File: src/rtl/move_executor.sv
// move_executor: applies one chess move per request, scanning both sides piece by piece for collisions and captures.
module move_executor #(
  parameter logic WHITE = 1'b1,
  parameter logic BLACK = 1'b0,
  parameter int NUM_PIECES = 16
) (
  input  logic                      clk,
  input  logic                      RST,
  input  logic                      start,
  input  logic                      pl,
  input  logic [3:0]                piece_to_move,
  input  logic [5:0]                move_in,
  output logic [6*NUM_PIECES-1:0]   location_vectors_w,
  output logic [6*NUM_PIECES-1:0]   location_vectors_b,
  output logic [NUM_PIECES-1:0]     alive_vectors_w,
  output logic [NUM_PIECES-1:0]     alive_vectors_b,
  output logic                      busy,
  output logic                      done,
  output logic                      captured,
  output logic [3:0]                captured_piece,
  output logic                      illegal,
  output logic                      game_over
);
  typedef enum logic [1:0] {IDLE, SCAN, COMMIT, DONE} state_t;
  localparam logic [3:0] LAST = 4'(NUM_PIECES - 1);
  // Back-rank files for indices 7..0 (R1 N2... packed with index 0 in the low bits)
  localparam logic [47:0] BACK_FILES = {6'd0, 6'd7, 6'd1, 6'd6, 6'd2, 6'd5, 6'd3, 6'd4};
  function automatic logic [6*NUM_PIECES-1:0] init_loc(input logic [5:0] back, input logic [5:0] pawn);
    logic [6*NUM_PIECES-1:0] v;
    v = '0;
    for (int i = 0; i < NUM_PIECES; i++)
      v[6*i +: 6] = i < 8 ? back + BACK_FILES[6*i +: 6] : pawn + 6'(NUM_PIECES - 1 - i);
    return v;
  endfunction
  state_t state, nxt;
  logic pl_r, ill, hit, ok, accept;
  logic [3:0] pc_r, idx, tgt;
  logic [5:0] mv_r;
  logic [6*NUM_PIECES-1:0] own_loc, opp_loc;
  logic [NUM_PIECES-1:0] own_alive, opp_alive;
  assign busy = state != IDLE;
  assign done = state == DONE;
  always_comb begin
    accept = state == IDLE && start && !game_over;
    nxt = state == IDLE ? (accept ? SCAN : IDLE) :
          state == SCAN ? (idx == LAST ? COMMIT : SCAN) :
          state == COMMIT ? DONE : IDLE;
    own_loc = pl_r == WHITE ? location_vectors_w : location_vectors_b;
    opp_loc = pl_r == WHITE ? location_vectors_b : location_vectors_w;
    own_alive = pl_r == WHITE ? alive_vectors_w : alive_vectors_b;
    opp_alive = pl_r == WHITE ? alive_vectors_b : alive_vectors_w;
    ok = !ill && own_alive[pc_r];
  end
  always_ff @(posedge clk)
    if (RST) state <= IDLE;
    else state <= nxt;
  always_ff @(posedge clk) begin
    if (RST) begin
      pl_r <= WHITE;
      pc_r <= '0;
      mv_r <= '0;
      idx <= '0;
      ill <= 1'b0;
      hit <= 1'b0;
      tgt <= '0;
      captured <= 1'b0;
      captured_piece <= '0;
      illegal <= 1'b0;
      game_over <= 1'b0;
      alive_vectors_w <= '1;
      alive_vectors_b <= '1;
      location_vectors_w <= init_loc(6'd0, 6'd8);
      location_vectors_b <= init_loc(6'd56, 6'd48);
    end else begin
      if (accept) begin
        pl_r <= pl;
        pc_r <= piece_to_move;
        mv_r <= move_in;
        idx <= '0;
        ill <= 1'b0;
        hit <= 1'b0;
        tgt <= '0;
        captured <= 1'b0;
        captured_piece <= '0;
        illegal <= 1'b0;
      end
      if (state == SCAN) begin
        idx <= idx + 4'd1;
        // Any alive own piece on the destination, the mover included, blocks the move
        if (own_alive[idx] && own_loc[6*idx +: 6] == mv_r) ill <= 1'b1;
        if (opp_alive[idx] && opp_loc[6*idx +: 6] == mv_r && !hit) begin
          hit <= 1'b1;
          tgt <= idx;
        end
      end
      if (state == COMMIT) begin
        illegal <= !ok;
        captured <= ok && hit;
        captured_piece <= ok && hit ? tgt : 4'd0;
        if (ok && hit && tgt == 4'd0) game_over <= 1'b1;
        if (ok && pl_r == WHITE) begin
          location_vectors_w[6*pc_r +: 6] <= mv_r;
          if (hit) alive_vectors_b[tgt] <= 1'b0;
        end
        if (ok && pl_r != WHITE) begin
          location_vectors_b[6*pc_r +: 6] <= mv_r;
          if (hit) alive_vectors_w[tgt] <= 1'b0;
        end
      end
    end
  end
endmodule

File: config.mk
export PLATFORM = asap7
export DESIGN_NAME = move_executor
export DESIGN_NICKNAME = d
export VERILOG_FILES = /design/src/rtl/move_executor.sv
export SDC_FILE = /design/constraint.sdc
export NUM_CORES = 1
export LEC_CHECK = 0
export ABC_AREA = 1
export BUFFER_PORTS_ARGS = -buffer_cell BUFx2_ASAP7_75t_R
export CORE_MARGIN = 1
export CORE_UTILIZATION = 55
export CORNER = BC
export CTS_CLUSTER_DIAMETER = 10
export CTS_CLUSTER_SIZE = 40
export DETAILED_ROUTE_END_ITERATION = 10
export PLACE_DENSITY = 0.8
export SYNTH_ARGS = -nofsm -noshare
export SYNTH_HDL_FRONTEND = slang
export SYNTH_SLANG_ARGS = --single-unit
File: constraint.sdc
# times in ps, capacitances in fF
create_clock -name clk -period 285 [get_ports clk]
set_clock_uncertainty 10 [all_clocks]
set_input_delay 42.75 -clock clk [delete_from_list [all_inputs] [get_ports clk]]
set_output_delay 42.75 -clock clk [all_outputs]
set_load 2 [all_outputs]
# Word-level counts from Yosys, hierarchy flattened
# Cells that the tools add are included.
# W data, S select, Z words.
# classes
n_addsub	2
n_mul	2
magnitude_cmp	4
eq_ne	6
n_shift	4
mux	35
bitwise_logic	4
n_reduce_logical	25
# op_table
op	count
$bwmux W96	2
$mux W96	2
$shiftx A96 B8 Y6	2
$shift A6 B34 Y96 const A	1
$shiftx A6 B34 Y96	1
$neg A7 Y34	1
$and A16 B16 Y16	2
$mux W16	2
$mux W4	7
$not A16 Y16	1
$lt A4 B5 Y1 const B	3
$mux W1	14
$bmux W1 S4	3
$eq A6 B6 Y1	2
$mul A2 B4 Y6 const A	2
$logic_and A1 B1 Y1	11
$mux W2	4
$reduce_and A2 Y1	3
$reduce_and A3 Y1	2
$reduce_bool A2 Y1	3
$add A4 B1 Y4 const B	1
$demux W1 S4	1
$eq A2 B2 Y1 const B	2
$eq A4 B4 Y1 const B	1
6 further kinds	9
# totals
register_bits	254
inputBits	14
out_inout_bits	233
wordCells	98

# Logic depth before layout (Yosys ltp)
# Gate-level depths: netlist of the first run.
# depth
depth_word	7
depth_mapped	18
ltp_nobuf	14

# Least setup slack after synthesis of the first run
# Ideal clock, no wire load.
# synth_timing
kind	flip-flop to flip-flop
from	reg pl_r
to	reg location_vectors_w[90]
setup_ps	13.9
arrival_ps	268.5
required_time_ps	261.1
path_slack_ps	-7.4
stages_incl_launch_ff	16
n_path_buf	3
synth_period_minus_slack_ps	292.4
cell_sequence	DFFHQNx1 BUFx6f BUFx12f NOR2x1 AO21x1 NAND2x1 AND3x1 AOI21x1 NOR2x1 AOI21x1 NAND2x1 BUFx6f NOR2x1 INVx2 NAND2x1 AOI21x1
# synth_between
elab_chain_cells	6
# synth_lines
item	line_no	source
start, declared	36	logic pl_r, ill, hit, ok, accept;
start signal, assigned	76	pl_r <= pl;
$mux W16	50	own_alive = pl_r == WHITE ? alive_vectors_w : alive_vectors_b;
$bmux W1 S4	52	ok = !ill && own_alive[pc_r];
$mux W1 (not written as such)	52	
$logic_and A1 B1 Y1	52	
$logic_and A1 B1 Y1 (*)	101	if (ok && pl_r == WHITE) begin
$reduce_and A2 Y1 (no line) (*)	n/a	
end signal, assigned	72	location_vectors_w <= init_loc(6'd0, 6'd8);
end signal, assigned by index	102	location_vectors_w[6*pc_r +: 6] <= mv_r;
end, declared	13	output logic [6*NUM_PIECES-1:0] location_vectors_w,
# Every way passes the cells marked *; elsewhere a longest branch is shown, timed or not. The select of a mux whose other input is x is not followed.
# A chain may end at the register's enable or synchronous reset.

# Final worst setup path of the first run
# layout_timing
from	reg pl_r
to	reg location_vectors_w[4]
# Same word-level chain as after synthesis.

==> results of run 1 <==
Yosys cell counts:
library cell	instances
AND2x2	120
AND3x1	32
AND4x1	2
AND5x1	8
AO21x1	110
AO22x1	6
AO31x2	1
AO32x1	3
AOI211x1	3
AOI21x1	369
AOI22x1	12
BUFx12f	2
BUFx2	124
BUFx3	24
BUFx4	4
BUFx4f	7
BUFx5	7
BUFx6f	7
DFFHQNx1	254
INVx1	337
INVx2	6
INVx3	1
NAND2x1	420
NAND2x2	2
NAND3x1	29
NOR2x1	246
NOR2x2	22
NOR3x1	9
OA211x2	3
OA21x2	58
OAI21x1	335
OAI22x1	3
OR2x2	3
OR4x1	15
XOR2x2	4
sequential cells by signal, indices dropped and copies added (netlist names), 2 cells and up:
register,count
alive_vectors_b,16
alive_vectors_w,16
captured_piece,4
idx,4
location_vectors_b,96
location_vectors_w,96
mv_r,6
pc_r,4
state,2
tgt,4
cell type report:
type | instances | area, µm² | share of cell area, %
Clock buffer | 16 | 4.49 | 1.28
Clock inverter | 9 | 2.27 | 0.646
Inverter | 344 | 15.8 | 4.50
Multi-Input combinational cell | 1827 | 193 | 54.7
Sequential cell | 254 | 74.2 | 21.1
Tap cell | 168 | 4.90 | 1.39
Timing Repair Buffer | 592 | 57.7 | 16.4
what timing repair did:
item	CTS	global route
resized for setup	120	89
gates cloned	23	6
hold buffers	22	0
endpoints found under the hold margin	24	0
setup buffers	32	18
pin swaps	111	104
setup endpoints to repair	223	229
power breakdown:
part	switching (W)	internal, W	total (W)
Sequential	0.0000117	0.00134	0.00136
Combinational	0.000663	0.000426	0.00109
Clock	0.000574	0.000483	0.00106
path summary, 6_finish.rpt:
kind | depth (start not counted) | end | startpoint
max | 15 | location_vectors_w[4]$_SDFFE_PP0P_ | pl_r$_SDFFE_PP1P_
min | 4 | pl_r$_SDFFE_PP1P_ | pl
max reg2reg | 15 | location_vectors_w[4]$_SDFFE_PP0P_ | pl_r$_SDFFE_PP1P_
min reg2reg | 1 | location_vectors_w[38]$_SDFFE_PP1P_ | location_vectors_w[38]$_SDFFE_PP1P_
critical path, cell delays in order (launching register included):
cell and delay (ps):
DFFHQNx3 54, BUFx6f 20, BUFx12f 16, NOR2x2 8, AO21x1 15, AO22x1 18, OA21x2 16, NOR2x1 8
AOI21x1 25, NAND2x2 20, BUFx6f 21, BUFx6f 17, NOR2x2 9, BUFx6f 17, OAI21x1 8, AOI21x1 10
kinds of logic after synthesis:
group,Yosys count,synth area share [%]
buf+inv,519,10.3
compound gates,903,35.1
flops,254,25.5
xor+xnor,4,0.221
simple gates,908,28.9
per-layer routing:
metal	wire, µm	track usage, %	part of all wire (%)	vias to the layer above
M1	-	-	-	9219
M2	2860	39.1	31	13600
M3	4500	35.6	48	2453
M4	1500	5.14	16	369
M5	378	4.16	4.1	15
M6	11	0.294	0.12	24
M7	42	0.667	0.45	-
metrics by stage:
stage                     worst slack [ps]  setup TNS [ps]
after global routing                 -35.1           -6024
after CTS                            -23.9           -3522
after detailed placement             -28.2           -3333
final                                -34.1           -5334
after global placement               -24.3           -2364
after floorplan                      -5.83            -224
==> impl_metrics.sql, run 1 <==
INSERT INTO impl_metrics (metric_group, metric, value, unit) VALUES
('status', 'outcome', 'finished with violations', ''),
('status', 'failed_checks', 'setup timing', ''),
('final_layout', 'final_cells', '3210', ''),
('route', 'ant_nets', '0', ''),
('global_route', 'gr-usage-all-layers', '17.4', '%'),
('final_layout', 'antenna_diode_count', '0', ''),
('timing', 'setup_slack', '-34.1', 'ps'),
('floorplan', 'design.die.area', '625', 'µm²'),
('floorplan', 'io-pin-count', '247', ''),
('route', 'drt_first_pass_iters', '6', ''),
('final_layout', 'layout.cells.most_common_list', '371 x NAND2x1, 369 x AOI21x1, 335 x OAI21x1', ''),
('synth', 'ys_ff_latch', '254', ''),
('route', 'drc', '0', ''),
('synth', 'synth_area', '291', 'µm²'),
('final_layout', 'postLayoutCellArea', '352', 'µm²'),
('timing', 'slew-limit-headroom', '40.1', '%'),
('critical_path', 'worstSetupPathType', 'register to register', ''),
('synth', 'synth_cell_type_count', '35', ''),
('timing', 'report.final.setup_viol', '228', ''),
('timing', 'finalMaxSlewViolations', '0', ''),
('synth', 'avgSynthCellArea', '0.112', 'µm²'),
('global_route', 'global_route.overflow_total', '0', ''),
('timing', 'finalCriticalPeriod', '319', 'ps'),
('clock_network', 'cts.sink_count', '254', ''),
('floorplan', 'die-width', '25.0', 'µm'),
('final_layout', 'layout-drive-gt1-share', '30.7', '%'),
('timing', 'fin_worst_hold_slack', '2.14', 'ps'),
('synth', 'syn_inst', '2588', ''),
('final_layout', 'num-nets-final', '3048', ''),
('final_layout', 'utilization', '67.6', '%'),
('synth', 'yosysSeqAreaShare', '25.5', '%'),
('power', 'power.static_leakage', '259', 'nW'),
('timing', 'fmax', '3130', 'MHz'),
('floorplan', 'floorplan.die.height', '25.0', 'µm'),
('clock_network', 'cts_max_level', '1', ''),
('timing', 'min_period_over_period', '112', '%'),
('clock_network', 'clock_tree.root_cell', 'BUFx8', ''),
('global_route', 'grt_max_degree', '50', ''),
('route', 'drt_wl_total', '9.28', 'mm'),
('floorplan', 'core_area', '521', 'µm²'),
('critical_path', 'timing.critical_path.fanout_max', '6', ''),
('final_layout', 'synthToLayoutAreaGrowth', '21.0', '%'),
('route', 'vias_cell', '8.01', ''),
('placement', 'place_area', '327', 'µm²'),
('placement', 'io_buffer_count', '246', ''),
('timing', 'worst_pin_slew', '192', 'ps'),
('placement', 'dp_hpwl', '7.19', 'mm'),
('clock_network', 'tritoncts', 'done', ''),
('synth', 'synthesis.yosys.warnings', '1', ''),
('floorplan', 'floorplan.initialDensity', '55.9', '%'),
('final_layout', 'filler_cell_count', '2534', ''),
('critical_path', 'crit_path_start_kind', 'register', ''),
('critical_path', 'crit_arrival', '364', 'ps'),
('timing', 'rsz0062_at_grt', 'true', ''),
('power', 'finalPower', '0.00350', 'W'),
('floorplan', 'rows', '84', ''),
('critical_path', 'crit_path_end_kind', 'register', ''),
('route', 'dr_total_vias', '25700', ''),
('clock_network', 'path_clk_slew', '21', 'ps'),
('min_path', 'worstHoldPathType', 'primary input to register', ''),
('placement', 'numPlacedInstances', '3086', ''),
('job', 'max_cap_viol_count', '0', ''),
('global_route', 'grt_first_pass_wirelength', '13.4', 'mm'),
('synth', 'synth_top_area_cells', 'DFFHQNx1 25%, AOI21x1 15%, OAI21x1 13%', ''),
('power', 'power_density', '9950', 'mW/mm²'),
('clock_network', 'ctsLongestPathBuffers', '3', ''),
('timing', 'finalHoldViolCount', '0', ''),
('placement', 'gp_congestion', '0.699', ''),
('synth', 'synthesis.nets', '2602', ''),
('final_layout', 'mostFrequentLayoutCell', 'NAND2x1', ''),
('route', 'detail_route.iter0.violations', '494', ''),
('critical_path', 'crit_required', '330', 'ps'),
('clock_network', 'cts-buffers-inserted', '15', ''),
('synth', 'yosysTopAreaCell', 'DFFHQNx1', ''),
('critical_path', 'ff2ff_setup_slack', '-34', 'ps'),
('global_route', 'first_global_vias', '22700', ''),
('route', 'wl_per_cell', '2.89', 'µm'),
('power', 'worst_ir_drop_vdd', '5250', 'µV'),
('clock_network', 'clk-insertion-delay-late', '69', 'ps'),
('synth', 'yosys.area.top_type_share', '25.5', '%');
Note: power is estimated with default switching activity, not from simulation.
==> inputs of run 2 (changes only) <==
CORE_MARGIN = 1.5   (was 1)
RECOVER_POWER = 50   (was default)
==> run 2 against run 1 <==
Net effect: the flow finishes with violations (hold timing, setup timing); sequential power about the same; register-to-register slack got worse by 4 ps; clock power increased by 9%; critical path depth decreased by 2.
==> impl_metrics.sql, run 2 (synthesized netlist as in run 1, its figures left out) <==
INSERT INTO impl_metrics (metric_group, metric, value, unit) VALUES
('status', 'outcome', 'finished with violations', ''),
('global_route', 'grt_first_pass_wirelength', '13.4', 'mm'),
('final_layout', 'antenna_diode_count', '0', ''),
('critical_path', 'crit_required', '327', 'ps'),
('floorplan', 'core_area', '521', 'µm²'),
('timing', 'fin_worst_hold_slack', '-0.505', 'ps'),
('timing', 'worst_pin_slew', '137', 'ps'),
('power', 'power.static_leakage', '255', 'nW'),
('final_layout', 'final_cells', '3208', ''),
('floorplan', 'die-width', '26.0', 'µm'),
('critical_path', 'worstSetupPathType', 'register to register', ''),
('final_layout', 'layout-drive-gt1-share', '29.8', '%'),
('route', 'drc', '0', ''),
('floorplan', 'design.die.area', '676', 'µm²'),
('route', 'vias_cell', '7.98', ''),
('final_layout', 'num-nets-final', '3045', ''),
('floorplan', 'io-pin-count', '247', ''),
('min_path', 'timing.hold.worst.start', 'RST', ''),
('timing', 'min_period_over_period', '113', '%'),
('min_path', 'hold_path_end', 'tgt[1]$_SDFF_PP0_', ''),
('timing', 'finalMaxSlewViolations', '0', ''),
('floorplan', 'floorplan.die.height', '26.0', 'µm'),
('critical_path', 'crit_path_start_kind', 'register', ''),
('timing', 'finalHoldViolCount', '1', ''),
('route', 'drt_wl_total', '9.20', 'mm'),
('route', 'drt_first_pass_iters', '4', ''),
('final_layout', 'mostFrequentLayoutCell', 'NAND2x1', ''),
('min_path', 'worstHoldPathType', 'primary input to register', ''),
('placement', 'numPlacedInstances', '3094', ''),
('global_route', 'gr-usage-all-layers', '15.9', '%'),
('clock_network', 'ctsLongestPathBuffers', '3', ''),
('clock_network', 'tritoncts', 'done', ''),
('route', 'wl_per_cell', '2.87', 'µm'),
('status', 'failed_checks', 'hold timing, setup timing', ''),
('clock_network', 'clock_tree.root_cell', 'BUFx8', ''),
('timing', 'report.final.setup_viol', '228', ''),
('timing', 'finalCriticalPeriod', '323', 'ps'),
('power', 'finalPower', '0.00360', 'W'),
('clock_network', 'path_clk_slew', '22', 'ps'),
('floorplan', 'floorplan.initialDensity', '55.9', '%'),
('timing', 'fmax', '3100', 'MHz'),
('clock_network', 'clk-insertion-delay-late', '71', 'ps'),
('power', 'worst_ir_drop_vdd', '5890', 'µV'),
('clock_network', 'cts_max_level', '1', ''),
('critical_path', 'r2r_depth', '13', ''),
('timing', 'slew-limit-headroom', '57.2', '%'),
('final_layout', 'synthToLayoutAreaGrowth', '20.6', '%'),
('clock_network', 'cts.sink_count', '254', ''),
('critical_path', 'ff2ff_setup_slack', '-38', 'ps'),
('critical_path', 'timing.critical_path.fanout_max', '26', ''),
('route', 'ant_nets', '0', ''),
('timing', 'setup_slack', '-38.1', 'ps'),
('global_route', 'first_global_vias', '22600', ''),
('global_route', 'grt_max_degree', '48', ''),
('critical_path', 'crit_path_end_kind', 'register', ''),
('placement', 'io_buffer_count', '246', ''),
('placement', 'dp_hpwl', '7.29', 'mm'),
('route', 'detail_route.iter0.violations', '419', ''),
('clock_network', 'cts-buffers-inserted', '16', ''),
('critical_path', 'r2r-end', 'tgt[3]$_SDFF_PP0_', ''),
('final_layout', 'layout.cells.most_common_list', '393 x NAND2x1, 369 x AOI21x1, 335 x OAI21x1', ''),
('min_path', 'min_delay_path_depth', '3', ''),
('power', 'power_density', '10300', 'mW/mm²'),
('critical_path', 'crit_arrival', '365', 'ps'),
('job', 'max_cap_viol_count', '0', ''),
('global_route', 'global_route.overflow_total', '0', ''),
('route', 'dr_total_vias', '25600', ''),
('final_layout', 'biggestRegsByFlops', 'location_vectors_b (96), location_vectors_w (96)', ''),
('placement', 'gp_congestion', '0.683', ''),
('critical_path', 'timing.rr.start', 'pl_r$_SDFFE_PP1P_', ''),
('timing', 'setup_total_negative_slack', '-5942', 'ps'),
('floorplan', 'rows', '84', ''),
('timing', 'rsz0062_at_grt', 'true', '');
-- run 2: repair_timing --
action                     4_1_cts  5_1_grt
setup endpoints to repair      224      228
hold endpoints to repair        21        2
setup buffers                   33       13
pin swaps                       42       66
gates cloned                    17        0
resized for setup              117       42
hold buffers                    22        2
-- run 2: area by class of cell --
cell class | count | area, µm²
clock buffer | 19 | 5.37
clock inverter | 8 | 2.65
fill | 2478 | 170
inverter | 344 | 15.7
multi-input combinational | 1826 | 191
sequential | 254 | 74.2
tap | 168 | 4.90
timing repair buffer | 589 | 56.8
-- run 2: worst max path at each step --
stage	from	endpoint	slack [ps]	cells past startpoint
3_5_place_dp	pl_r$_SDFFE_PP1P_	tgt[1]$_SDFF_PP0_	-25	14
3_3_place_gp	pl_r$_SDFFE_PP1P_	location_vectors_w[72]$_SDFFE_PP1P_	-22	14
4_1_cts	pl_r$_SDFFE_PP1P_	alive_vectors_b[2]$_SDFFE_PP1P_	-24	14
6_report	pl_r$_SDFFE_PP1P_	tgt[3]$_SDFF_PP0_	-38	13
2_1_floorplan	pl_r$_SDFFE_PP1P_	location_vectors_w[90]$_SDFFE_PP0P_	-6	14
5_1_grt	pl_r$_SDFFE_PP1P_	tgt[3]$_SDFF_PP0_	-41	14
-- run 2: power by group --
| group | internal, W | total [W] | leakage (nW) | switching, W |
|---|---|---|---|---|
| clock network | 0.000569 | 0.00116 | 6.48 | 0.000589 |
| logic | 0.000429 | 0.00108 | 211 | 0.000650 |
| registers | 0.00135 | 0.00136 | 36.7 | 0.0000122 |
-- run 2: layer usage --
layer / track usage, % / wire length, µm
M2: 34.4 / 2820
M3: 33.8 / 4620
M4: 4.70 / 1400
M5: 3.69 / 353
M6: 0 / 0
M7: 0 / 0
-- run 2: critical path, cell delays in order (launching register included) --
cell and delay (ps):
DFFHQNx3 65, BUFx6f 23, BUFx6f 21, NAND2x1 25
AOI21x1 12, OAI21x1 14, AOI21x1 11, OAI21x1 21
AOI21x1 16, NOR2x1 11, NAND2x1 11, NOR2x2 17
NAND3x1 10, AOI21x1 10
-- run 2: per-stage QoR --
step | util, % | area (µm²) | hold WS [ps] | setup slack, ps
6_report | 67.3 | 351 | -0.505 | -38.1
3_5_place_dp | 62.9 | 327 | 24.9 | -24.9
4_1_cts | 66.7 | 347 | 1.06 | -24.1
2_1_floorplan | - | 291 | 24.0 | -5.83
5_1_grt | 67.3 | 351 | 0.0944 | -40.9
3_3_place_gp | 62.9 | 327 | 24.7 | -22.0
==> inputs of run 3 (changes only) <==
PLACE_DENSITY = 0.77   (was 0.8)
clock period = 380 ps   (was 285 ps; I/O delays follow)
==> run 3 against run 2 <==
Net effect: the flow finishes with violations (setup timing); core utilization shrank 6.6 points; power shrank 29%; die area is the same; flip-flop and latch count is the same.
==> impl_metrics.sql, run 3 (synthesized netlist as in run 1, its figures left out) <==
INSERT INTO impl_metrics (metric_group, metric, value, unit) VALUES
('floorplan', 'rows', '84', ''),
('floorplan', 'die-width', '26.0', 'µm'),
('clock_network', 'ctsLongestPathBuffers', '3', ''),
('clock_network', 'cts-buffers-inserted', '15', ''),
('timing', 'finalMaxSlewViolations', '0', ''),
('global_route', 'grt_max_degree', '58', ''),
('critical_path', 'crit_path_end_kind', 'register', ''),
('timing', 'setup_slack', '-1.76', 'ps'),
('timing', 'slew-limit-headroom', '33.6', '%'),
('floorplan', 'io-pin-count', '247', ''),
('final_layout', 'synthToLayoutAreaGrowth', '8.70', '%'),
('placement', 'numPlacedInstances', '2905', ''),
('route', 'detail_route.iter0.violations', '395', ''),
('placement', 'io_buffer_count', '246', ''),
('critical_path', 'crit_arrival', '431', 'ps'),
('timing', 'fmax', '2620', 'MHz'),
('clock_network', 'clk-insertion-delay-late', '70', 'ps'),
('timing', 'fin_worst_hold_slack', '4.26', 'ps'),
('timing', 'report.final.setup_viol', '4', ''),
('timing', 'min_period_over_period', '100', '%'),
('timing', 'setup_total_negative_slack', '-3.01', 'ps'),
('final_layout', 'antenna_diode_count', '0', ''),
('timing', 'worst_pin_slew', '213', 'ps'),
('power', 'power_density', '8080', 'mW/mm²'),
('placement', 'dp_hpwl', '6.87', 'mm'),
('placement', 'gp_congestion', '0.687', ''),
('critical_path', 'cpPeakStageDelay', '55', 'ps'),
('route', 'drt_wl_total', '8.70', 'mm'),
('floorplan', 'design.die.area', '676', 'µm²'),
('status', 'outcome', 'finished with violations', ''),
('route', 'wl_per_cell', '2.95', 'µm'),
('critical_path', 'critPathSlowestCell', 'DFFHQNx3', ''),
('clock_network', 'cts.sink_count', '254', ''),
('floorplan', 'core_area', '521', 'µm²'),
('final_layout', 'final_cells', '2946', ''),
('timing', 'finalHoldViolCount', '0', ''),
('final_layout', 'num-nets-final', '2783', ''),
('power', 'power.static_leakage', '210', 'nW'),
('min_path', 'worstHoldPathType', 'primary input to register', ''),
('status', 'failed_checks', 'setup timing', ''),
('timing', 'finalCriticalPeriod', '382', 'ps'),
('critical_path', 'crit_required', '429', 'ps'),
('final_layout', 'biggestRegsByFlops', 'location_vectors_b (96), location_vectors_w (96)', ''),
('final_layout', 'layout-drive-gt1-share', '21.4', '%'),
('route', 'drt_first_pass_iters', '4', ''),
('clock_network', 'cts_max_level', '1', ''),
('clock_network', 'tritoncts', 'done', ''),
('floorplan', 'floorplan.die.height', '26.0', 'µm'),
('route', 'ant_nets', '0', ''),
('critical_path', 'crit_path_start_kind', 'register', ''),
('floorplan', 'floorplan.initialDensity', '55.9', '%'),
('power', 'worst_ir_drop_vdd', '4740', 'µV'),
('timing', 'rsz0062_at_grt', 'false', ''),
('route', 'dr_total_vias', '23900', ''),
('critical_path', 'critical_path.cell_chain', 'BUFx2, BUFx6f, NAND2x1, OAI21x1, NAND2x1, AOI21x1, NAND2x1, NAND2x1, INVx1, OAI21x1, NAND2x1, NOR2x1, NAND2x1, OAI21x1, AOI21x1', ''),
('clock_network', 'path_clk_slew', '18', 'ps'),
('final_layout', 'mostFrequentLayoutCell', 'NAND2x1', ''),
('critical_path', 'timing.critical_path.fanout_max', '40', ''),
('route', 'vias_cell', '8.10', ''),
('final_layout', 'layout.cells.most_common_list', '419 x NAND2x1, 369 x AOI21x1, 335 x OAI21x1', ''),
('job', 'max_cap_viol_count', '0', ''),
('route', 'drc', '0', ''),
('final_layout', 'filler_cell_count', '2826', ''),
('global_route', 'gr-usage-all-layers', '15.1', '%'),
('clock_network', 'clock_tree.root_cell', 'BUFx8', ''),
('critical_path', 'critical_path.most_common_cell', 'NAND2x1', ''),
('critical_path', 'worstSetupPathType', 'register to register', ''),
('global_route', 'grt_first_pass_wirelength', '12.6', 'mm'),
('global_route', 'global_route.overflow_total', '0', ''),
('global_route', 'first_global_vias', '21000', '');
run 3: cell count changes in the layout (fill, tap and decap cells not counted), sizes merged:
cell	before	now
INV	345	347
BUF	608	355
NOR2	279	268
run 3: area by class of cell:
class | instances | area, µm² | area share [%]
flip-flops and latches | 254 | 74.2 | 23.5
inverters | 344 | 15.3 | 4.83
well taps | 168 | 4.90 | 1.55
multi-input cells | 1815 | 187 | 59.1
clock buffers | 16 | 4.61 | 1.46
repair buffers | 339 | 27.2 | 8.61
clock inverters | 10 | 3.00 | 0.950
run 3: worst paths after layout:
check                                                          from                                  end  slack [ps]  depth (start not counted)
worst max register to register                  idx[0]$_SDFFE_PP0P_                    tgt[0]$_SDFF_PP0_          -2                         15
worst max-delay path                            idx[0]$_SDFFE_PP0P_                    tgt[0]$_SDFF_PP0_          -2                         15
worst min-delay path                                     move_in[2]                 mv_r[2]$_SDFFE_PP0P_           4                          3
worst min register to register  location_vectors_w[14]$_SDFFE_PP1P_  location_vectors_w[14]$_SDFFE_PP1P_          25                          1
run 3: repair_timing:
item | CTS | global route
hold buffers | 10 | 0
setup buffers | 0 | 5
endpoints found under the hold margin | 10 | 0
setup endpoints to repair | 0 | 14
gates resized for setup | 0 | 1
run 3: per-layer routing:
| layer | routed length (µm) | GRT usage (%) | part of all wire [%] |
|---|---|---|---|
| M6 | 7 | 0.0551 | 0.080 |
| M7 | 25 | 0.406 | 0.29 |
| M2 | 2860 | 33.4 | 33 |
| M5 | 345 | 3.62 | 4.0 |
| M4 | 1280 | 5.19 | 15 |
| M3 | 4180 | 30.6 | 48 |
run 3: worst max-delay path, delay by kind of cell (launching register included):
| kind | cells | cell delay, ps |
|---|---|---|
| flops | 1 | 55 |
| simple gates | 7 | 122 |
| buf+inv | 3 | 82 |
| compound gates | 5 | 62 |
run 3: metrics by stage:
stage          util [%]  cell area, µm²  total power [W]  setup WS [ps]
6_report           60.7             316          0.00255          -1.76
5_1_grt            60.7             316          0.00259           1.53
4_1_cts            60.7             316          0.00253           9.17
3_5_place_dp       59.1             307          0.00173           10.7
3_3_place_gp       59.1             307          0.00172           23.9
2_1_floorplan         -             291          0.00164           87.6
run 3: power breakdown:
part / internal [W] / leakage, nW / switching [W] / total, W
clock network: 0.000385 / 6.21 / 0.000455 / 0.000840
registers: 0.00101 / 36.7 / 0.0000119 / 0.00102
logic: 0.000238 / 167 / 0.000454 / 0.000692
total: 0.00163 / 210 / 0.000920 / 0.00255
